[config.mk]
export PLATFORM = ihp-sg13g2
export DESIGN_NAME = hazard_forward_unit
export DESIGN_NICKNAME = d
export VERILOG_FILES = /design/src/rtl/hazard_forward_unit.sv
export SDC_FILE = /design/constraint.sdc
export NUM_CORES = 1
export LEC_CHECK = 0
export BUFFER_PORTS_ARGS = -buffer_cell sg13g2_buf_2
export CAP_MARGIN = 20
export CORE_MARGIN = 24
export CORE_UTILIZATION = 45
export DETAILED_ROUTE_END_ITERATION = 10
export GPL_TIMING_DRIVEN = 0
export MAX_ROUTING_LAYER = Metal4
export PLACE_DENSITY = 0.79
export SLEW_MARGIN = 20
export SYNTH_ARGS = -nofsm -noshare
export SYNTH_HDL_FRONTEND = slang
export SYNTH_SLANG_ARGS = --single-unit
[constraint.sdc]
create_clock -name clk -period 3.7 [get_ports clk]
set_input_delay 0.74 -clock clk [delete_from_list [all_inputs] [get_ports clk]]
set_output_delay 0.74 -clock clk [all_outputs]
set_load 0.02 [all_outputs]
[src/rtl/hazard_forward_unit.sv]
// Hazard detection and operand forwarding tracker for a classic 5-stage pipeline.
// Shadows the EX/MEM/WB destination info, selects forwarding sources for the
// EX operands, raises a one-cycle load-use stall and counts stall cycles.
module hazard_forward_unit #(
  parameter int RWIDTH = 5,
  parameter int CWIDTH = 16
) (
  input  logic              clk,
  input  logic              rst,
  input  logic              pipe_en,
  input  logic [RWIDTH-1:0] id_rs,
  input  logic [RWIDTH-1:0] id_rt,
  input  logic              id_rs_used,
  input  logic              id_rt_used,
  input  logic [RWIDTH-1:0] id_wreg,
  input  logic              id_regwrite,
  input  logic              id_memread,
  output logic [1:0]        forward_a,
  output logic [1:0]        forward_b,
  output logic              stall,
  output logic [CWIDTH-1:0] stall_count
);

  // Forwarding select encodings.
  localparam logic [1:0] FWD_RF  = 2'b00;
  localparam logic [1:0] FWD_MEM = 2'b10;
  localparam logic [1:0] FWD_WB  = 2'b01;

  // EX stage shadow
  logic [RWIDTH-1:0] ex_rs_reg;
  logic [RWIDTH-1:0] ex_rt_reg;
  logic [RWIDTH-1:0] ex_wreg_reg;
  logic              ex_regwrite_reg;
  logic              ex_memread_reg;
  // MEM stage shadow
  logic [RWIDTH-1:0] mem_wreg_reg;
  logic              mem_regwrite_reg;
  logic              mem_memread_reg;
  // WB stage shadow
  logic [RWIDTH-1:0] wb_wreg_reg;
  logic              wb_regwrite_reg;

  logic [CWIDTH-1:0] stall_count_reg;
  logic [CWIDTH-1:0] stall_count_next;

  // mem_memread is tracked so the MEM shadow mirrors the real pipeline, but
  // no decision here needs it today.
  logic mem_memread_unused;
  assign mem_memread_unused = mem_memread_reg;

  // A load in EX whose result the ID instruction needs cannot be forwarded in
  // time; the data only exists after MEM, so hold ID one cycle.
  assign stall = ex_memread_reg && ex_regwrite_reg && (ex_wreg_reg != '0) &&
                 ((id_rs_used && (id_rs == ex_wreg_reg)) ||
                  (id_rt_used && (id_rt == ex_wreg_reg)));

  // Saturating increment: stop at all-ones rather than wrapping to zero.
  assign stall_count_next = (&stall_count_reg) ? stall_count_reg
                                               : stall_count_reg + 1'b1;

  // Operand forwarding: index 0 is operand A (rs), index 1 is operand B (rt).
  // MEM is checked first so the most recent producer wins; register 0 is
  // hard-wired and never forwarded.
  logic [RWIDTH-1:0] ex_src [2];
  logic [1:0]        fwd_sel [2];
  assign ex_src[0] = ex_rs_reg;
  assign ex_src[1] = ex_rt_reg;

  genvar gi;
  generate
    for (gi = 0; gi < 2; gi++) begin : g_fwd
      logic mem_hit;
      logic wb_hit;
      assign mem_hit = mem_regwrite_reg && (mem_wreg_reg != '0) &&
                       (mem_wreg_reg == ex_src[gi]);
      assign wb_hit  = wb_regwrite_reg && (wb_wreg_reg != '0) &&
                       (wb_wreg_reg == ex_src[gi]);
      assign fwd_sel[gi] = mem_hit ? FWD_MEM : (wb_hit ? FWD_WB : FWD_RF);
    end
  endgenerate

  assign forward_a   = fwd_sel[0];
  assign forward_b   = fwd_sel[1];
  assign stall_count = stall_count_reg;

  // Stage shadow registers: advance on pipe_en, bubble EX while stalling.
  always_ff @(posedge clk or posedge rst) begin
    if (rst) begin
      ex_rs_reg        <= '0;
      ex_rt_reg        <= '0;
      ex_wreg_reg      <= '0;
      ex_regwrite_reg  <= 1'b0;
      ex_memread_reg   <= 1'b0;
      mem_wreg_reg     <= '0;
      mem_regwrite_reg <= 1'b0;
      mem_memread_reg  <= 1'b0;
      wb_wreg_reg      <= '0;
      wb_regwrite_reg  <= 1'b0;
    end else if (pipe_en) begin
      if (stall) begin
        // Bubble: the control bits are what matter; operand fields are cleared
        // only to keep the idle EX stage deterministic.
        ex_rs_reg       <= '0;
        ex_rt_reg       <= '0;
        ex_wreg_reg     <= '0;
        ex_regwrite_reg <= 1'b0;
        ex_memread_reg  <= 1'b0;
      end else begin
        ex_rs_reg       <= id_rs;
        ex_rt_reg       <= id_rt;
        ex_wreg_reg     <= id_wreg;
        ex_regwrite_reg <= id_regwrite;
        ex_memread_reg  <= id_memread;
      end
      mem_wreg_reg     <= ex_wreg_reg;
      mem_regwrite_reg <= ex_regwrite_reg;
      mem_memread_reg  <= ex_memread_reg;
      wb_wreg_reg      <= mem_wreg_reg;
      wb_regwrite_reg  <= mem_regwrite_reg;
    end
  end

  // Load-use stall counter, frozen along with the pipeline.
  always_ff @(posedge clk or posedge rst) begin
    if (rst) begin
      stall_count_reg <= '0;
    end else if (pipe_en && stall) begin
      stall_count_reg <= stall_count_next;
    end
  end

endmodule

==> flow_summary.yaml, run 1 <==
run_status:
  outcome: "completed"
timing:
  hold_violations: 0
  fmaxAchievable_mhz: 383
  rsz0062_at_grt: "false"
  hold_ws_ns: 0.295
  worst_clock_skew_ns: 0.00583
  setup_ws_ns: 1.09
  tns_ns: 0
  finalCriticalPeriod_ns: 2.61
  setup_viol: 0
  worst_slew_pin_slew_ns: 0.319
  slew_viol_final: 0
  fin_crit_sh_pct: 70.5
  relSlewSlack_pct: 87.3
  drv_fanout: 0
setup_path:
  reg2regPathDepth: 8
  path_buf_inv: 4
  setup.worst_path.start_class: "input pin"
  end_kind: "primary output"
  arrival_ns: 1.87
  rr_endpoint: "ex_wreg_reg[0]$_DFFE_PP0P_"
  critPathMaxStageDelay_ns: 0.24
  r2r_slack_ns: 2.04
  cp_common_cell: "buf_2"
  cp_cell_sequence: "buf_2 -> xor2_1 -> nor4_1 -> nand3_1 -> a21oi_2 -> buf_1 -> buf_8 -> buf_2"
  crit_type: "input pin to primary output"
  critPathMaxFanout: 8
  slowest_stage: "nor4_1"
  crit_required_ns: 2.96
  reg2reg_from: "ex_wreg_reg[0]$_DFFE_PP0P_"
  crit_family: "buffers and inverters"
global_routing:
  grtUsageTotal_pct: 7.35
  grt_pass1_vias: 1885
  grt_overflow_total: 0
  antenna_found_initial: 0
  grt_first_pass_wirelength_microns: 12500
  grt_max_degree: 9
synth:
  synth_commonest_cells: "dfrbpq_1 (45), xor2_1 (33), nand2_1 (24)"
  synth_top_area_cell: "dfrbpq_1"
  yosys_most_used_dff: "dfrbpq_1"
  syn_nets: 253
  ys_ff_latch: 45
  yosysSeqAreaShare_pct: 51.6
  synthCells: 231
  yosysMostFrequentCell: "dfrbpq_1"
  synth_area_leaders: "dfrbpq_1 (52%), xor2_1 (11%), mux2_1 (5.5%), nand2_1 (4.1%), o21ai_1 (4.0%)"
  yosys_warnings: 1
  netlist-cell-type-count: 25
  synth_top_area_share_pct: 51.6
  syn_area_sq_um: 4270
  postSynthAreaPerCell_sq_um: 18.5
layout:
  fillCellCount: 511
  fin_cells: 301
  syn_to_final_growth_pct: 15.1
  final_area_sq_um: 4920
  largest_reg_flops: 16
  n_antenna_cell: 0
  final_core_util_pct: 53.4
  multi_input_comb_area_sq_um: 1930
  drive_above_1_share_pct: 18.9
  nNetsFinal: 322
  regArea_sq_um: 2200
power:
  cellInternalPower_mw: 0.849
  combPwrFrac_pct: 10.3
  powerDensity_nw_per_um2: 211
  p_switching_mw: 0.188
  power_mw: 1.04
  sw_frac_of_total_pct: 18.1
  p_leak_nw: 294
  pwr-share-seq_pct: 70.7
  ir_drop_uv: 1790
  p_clk_share_pct: 19.1
detailed_routing:
  drc: 0
  dr.pass1.iters: 4
  num_vias: 1780
  totalWireLength_microns: 7980
  postRouteAntennaNets: 0
  drt_iter0_markers: 112
  wl_per_cell_microns: 26.5
  avgViaCountPerCell: 5.91
placement:
  io_buffers: 42
  placed_cell_area_sq_um: 4770
  dpl.cell_count: 289
  preCtsSetupSlack_ns: 1.05
  dpl.hpwl_microns: 6320
  gp_routability_congestion: 0.601
floorplanning:
  row_count: 25
  dieArea_sq_um: 21200
  die_h_microns: 145
  io_pins: 43
  initial_core_util_pct: 46.4
  fp.dieW_microns: 145
  taps: 0
  core_area_sq_um: 9210
min_path:
  min_path_cells: 2
  hold_path_end: "ex_memread_reg$_DFFE_PP0P_"
  min_from: "ex_memread_reg$_DFFE_PP0P_"
  hold_path.class: "flop to flop"
clock_tree:
  postCtsSetupBuffers: 0
  htree_levels: 3
  numClockSinks: 45
  clockBufferDepth: 2
  clock_latency_ns: 0.23
  cts_resized: 0
  root_buffer: "buf_4"
  clk_pin_slew_ns: 0.04
  cts_tree: "done"
  cts_buffers: 9
  hold_buffers: 0
flow_run:
  cap_viol_max_count: 0
worst max-delay path by stage:
stage / start / endpoint / slack (ns) / cells after the start
4_1_cts: id_rt[2] / stall / 1.05 / 8
5_1_grt: id_rt[2] / stall / 0.98 / 8
6_report: id_rs[3] / stall / 1.09 / 8
3_5_place_dp: id_rt[2] / stall / 1.05 / 8
2_1_floorplan: id_rs[2] / stall / 1.49 / 5
3_3_place_gp: id_rt[2] / stall / 1.15 / 7
layer usage:
metal	routed length (microns)	GRT usage (%)	share of wire (%)
Metal4	151	0	1.9
Metal5	0	-	0
Metal2	4230	13.4	53
Metal3	3600	8.32	45
final cells by class:
type | count | area share, %
inverter | 7 | 0.775
clock buffer | 9 | 2.66
timing repair buffer | 58 | 10.1
sequential | 45 | 44.8
clock inverter | 3 | 0.332
buffer | 10 | 2.10
multi-input combinational | 169 | 39.2
layout by cell type, fill, tap and decap left out:
cell type,count
a21oi_1,1
a21oi_2,1
a22oi_1,1
and2_1,1
and3_1,2
and4_2,1
buf_1,23
buf_2,42
buf_4,11
buf_8,1
dfrbpq_1,45
inv_1,10
mux2_1,13
nand2_1,24
nand2b_1,18
nand3_1,8
nand4_1,5
nor2_1,2
nor3_1,13
nor4_1,10
nor4_2,1
o21ai_1,19
or2_1,1
or4_1,4
xnor2_1,11
xor2_1,33
cells by family after synthesis:
family,after synthesis,share of synthesized area [%]
muxes,13,5.52
xor gates and xnor gates,44,14.9
AOI/OAI and AO/OA,22,4.84
DFF,45,51.6
and+or+nand+nor,90,19.8
buffers and inverters,17,3.31
worst register-to-register path: stages (launching register included):
cell and delay, ns:
dfrbpq_1 0.27, nor4_1 0.09, a21oi_1 0.28, inv_1 0.15
a21oi_2 0.11, buf_1 0.22, buf_8 0.13, buf_1 0.18
o21ai_1 0.10
power by group through the flow:
stage	clock, mW	sequential [mW]	combinational (mW)
2_1_floorplan	0	0.732	0.0747
3_3_place_gp	0	0.740	0.0998
3_5_place_dp	0	0.741	0.106
4_1_cts	0.201	0.733	0.107
5_1_grt	0.222	0.737	0.117
6_report	0.198	0.733	0.106
Power figures use the tool's default switching activity.
==> run 2: changes to the inputs <==
--- a/config.mk
+++ b/config.mk
@@ -5,6 +5,7 @@
 export SDC_FILE = /design/constraint.sdc
 export NUM_CORES = 1
 export LEC_CHECK = 0
+export ABC_AREA = 1
 export BUFFER_PORTS_ARGS = -buffer_cell sg13g2_buf_2
 export CAP_MARGIN = 20
 export CORE_MARGIN = 24
@@ -12,7 +13,7 @@
 export DETAILED_ROUTE_END_ITERATION = 10
 export GPL_TIMING_DRIVEN = 0
 export MAX_ROUTING_LAYER = Metal4
-export PLACE_DENSITY = 0.79
+export PLACE_DENSITY = 0.81
 export SLEW_MARGIN = 20
 export SYNTH_ARGS = -nofsm -noshare
 export SYNTH_HDL_FRONTEND = slang
==> constraint.sdc (replaced) <==
create_clock -name clk -period 2.36 [get_ports clk]
set_input_delay 0.472 -clock clk [delete_from_list [all_inputs] [get_ports clk]]
set_output_delay 0.472 -clock clk [all_outputs]
set_load 0.02 [all_outputs]
==> flow_summary.yaml, run 2 <==
layout:
  final_common_cell: "nand2_1"
  fin_cells: 365
  largest_reg_flops: 16
  regArea_sq_um: 2200
  layout_common_cells: "nand2_1 (82), dfrbpq_1 (45), buf_2 (42)"
  syn_to_final_growth_pct: 14.8
  multi_input_comb_area_sq_um: 2000
  drive_above_1_share_pct: 16.7
  n_antenna_cell: 0
  final_area_sq_um: 5120
  fillCellCount: 546
  final_core_util_pct: 54.6
  nNetsFinal: 386
setup_path:
  reg2regPathDepth: 13
  rr_endpoint: "stall_count[4]$_DFFE_PP0P_"
  critPathMaxStageDelay_ns: 0.25
  setup.worst_path.start_class: "flop"
  slowest_stage: "dfrbpq_1"
  crit_type: "flop to flop"
  crit_required_ns: 2.48
  r2r_slack_ns: 0.25
  end_kind: "flop"
  critPathMaxFanout: 8
  cp_cell_sequence: "nand2_2 -> nor3_2 -> nand4_1 -> nor3_2 -> nand3_1 -> nor3_2 -> nand3_1 -> buf_4 -> nand2_2 -> buf_8 -> buf_1 -> nand2_1 -> nand2_1"
  reg2reg_from: "stall_count[0]$_DFFE_PP0P_"
  cp_common_cell: "nor3_2"
  arrival_ns: 2.23
timing:
  setup_ws_ns: 0.251
  relSlewSlack_pct: 90.4
  worst_slew_pin_slew_ns: 0.240
  fin_crit_sh_pct: 89.4
  rsz0062_at_grt: "false"
  hold_ws_ns: 0.301
  tns_ns: 0
  setup_viol: 0
  slew_viol_final: 0
  worst_clock_skew_ns: 0.00702
  hold_violations: 0
  drv_fanout: 0
  finalCriticalPeriod_ns: 2.11
  fmaxAchievable_mhz: 474
power:
  powerDensity_nw_per_um2: 315
  power_mw: 1.61
  ir_drop_uv: 2760
  p_leak_nw: 285
clock_tree:
  numClockSinks: 45
  htree_levels: 3
  cts_resized: 0
  postCtsSetupBuffers: 0
  hold_buffers: 0
  cts_tree: "done"
  root_buffer: "buf_4"
  clk_pin_slew_ns: 0.05
  clockBufferDepth: 2
  clock_latency_ns: 0.24
  cts_buffers: 9
synth:
  postSynthAreaPerCell_sq_um: 15.2
  syn_nets: 315
  synth_commonest_cells: "nand2_1 (82), dfrbpq_1 (45), inv_1 (25)"
  yosysMostFrequentCell: "nand2_1"
  synthSimpleGateAreaFrac_pct: 24.7
  yosys_most_used_dff: "dfrbpq_1"
  synth_xor_area_share_pct: 10.4
  syn_area_sq_um: 4470
  synth_comb_area_leader: "simple AND/OR/NAND/NOR gates"
  ys_ff_latch: 45
  synth_compound_area_share_pct: 8.09
  synth_top_area_share_pct: 49.4
  yosys_warnings: 1
  yosysSeqAreaShare_pct: 49.4
  synth_area_leaders: "dfrbpq_1 (49%), nand2_1 (13%), xnor2_1 (5.5%), xor2_1 (4.9%), a21oi_1 (4.5%)"
  synth_top_area_cell: "dfrbpq_1"
  netlist-cell-type-count: 23
  synthMuxAreaShare_pct: 1.63
  synthCells: 293
detailed_routing:
  metal2Wirelength_microns: 5110
  wl_per_cell_microns: 24.9
  num_vias: 2129
  postRouteAntennaNets: 0
  drt_iter0_markers: 138
  dr.pass1.iters: 4
  metal4_length_microns: 197
  drc: 0
  avgViaCountPerCell: 5.83
  totalWireLength_microns: 9090
  wl_metal3_microns: 3780
global_routing:
  grt_pass1_vias: 2234
  grt_overflow_total: 0
  grt_first_pass_wirelength_microns: 14600
  antenna_found_initial: 0
  grtUsageTotal_pct: 8.30
  grt_max_degree: 9
placement:
  io_buffers: 42
  preCtsSetupSlack_ns: 0.283
  placed_cell_area_sq_um: 4980
  dpl.hpwl_microns: 7160
  dpl.cell_count: 353
  gp_routability_congestion: 0.620
floorplanning:
  core_area_sq_um: 9390
  initial_core_util_pct: 47.6
  row_count: 25
  dieArea_sq_um: 21800
  die_h_microns: 148
  fp.dieW_microns: 148
  taps: 0
  io_pins: 43
min_path:
  hold_path_end: "stall_count[3]$_DFFE_PP0P_"
  min_path_cells: 2
  hold_path.class: "flop to flop"
  min_from: "stall_count[3]$_DFFE_PP0P_"
flow_run:
  cap_viol_max_count: 0
run_status:
  outcome: "completed"
==> run 2: changes by cell type after synthesis, moves of 4 or more <==
cell	change
a21oi_1	+21
inv_1	+18
mux2_1	-9
nand2_1	+58
nand2b_1	-18
nand3_1	+12
nor2_1	+9
nor3_1	-10
nor4_1	-6
o21ai_1	-4
or4_1	-4
xnor2_1	+6
xor2_1	-18
==> run 2: worst max-delay path by stage <==
| stage | from | endpoint | slack, ns | depth (start not counted) |
|---|---|---|---|---|
| detailed placement | stall_count[0]$_DFFE_PP0P_ | stall_count[0]$_DFFE_PP0P_ | 0.28 | 13 |
| finish | stall_count[0]$_DFFE_PP0P_ | stall_count[4]$_DFFE_PP0P_ | 0.25 | 13 |
| CTS | stall_count[0]$_DFFE_PP0P_ | stall_count[0]$_DFFE_PP0P_ | 0.26 | 13 |
| global placement | rst | wb_wreg_reg[0]$_DFFE_PP0P_ | 0.53 | 2 |
| floorplan | stall_count[0]$_DFFE_PP0P_ | stall_count[5]$_DFFE_PP0P_ | 0.71 | 12 |
| global route | stall_count[0]$_DFFE_PP0P_ | stall_count[0]$_DFFE_PP0P_ | 0.05 | 13 |
==> run 2: metal layers <==
layer | global-route usage (%) | share of wire [%] | vias to the layer above
Metal1 | - | - | 1127
Metal2 | 16.1 | 56 | 959
Metal3 | 8.69 | 42 | 43
Metal4 | 0 | 2.2 | 0
Metal5 | - | 0 | -
==> run 2: cells by family (layout without fill, tap and decap cells) <==
logic type      after synthesis  count (layout)
compound gates               39              39
flops                        45              45
simple gates                135             135
mux                           4               4
xor+xnor                     32              32
buf+inv                      38             110
==> run 2: critical path: cells and delay by family, from the launching register on <==
kind / cells / cell delay (ns)
buffers and inverters: 3 / 0.36
and+or+nand+nor: 10 / 1.37
DFF: 1 / 0.25
==> run 2: area by class of cell <==
type | instances | share of cell area, %
plain buffers | 13 | 2.44
clock buffers | 9 | 2.55
clock inverters | 3 | 0.319
inverters | 25 | 2.66
multi-input cells | 210 | 39.0
flip-flops and latches | 45 | 43.0
repair buffers | 60 | 9.99
==> run 2: report_power, final <==
group	switching (mW)	internal, mW
Combinational	0.0836	0.0762
Sequential	0.0431	1.09
Clock	0.176	0.144
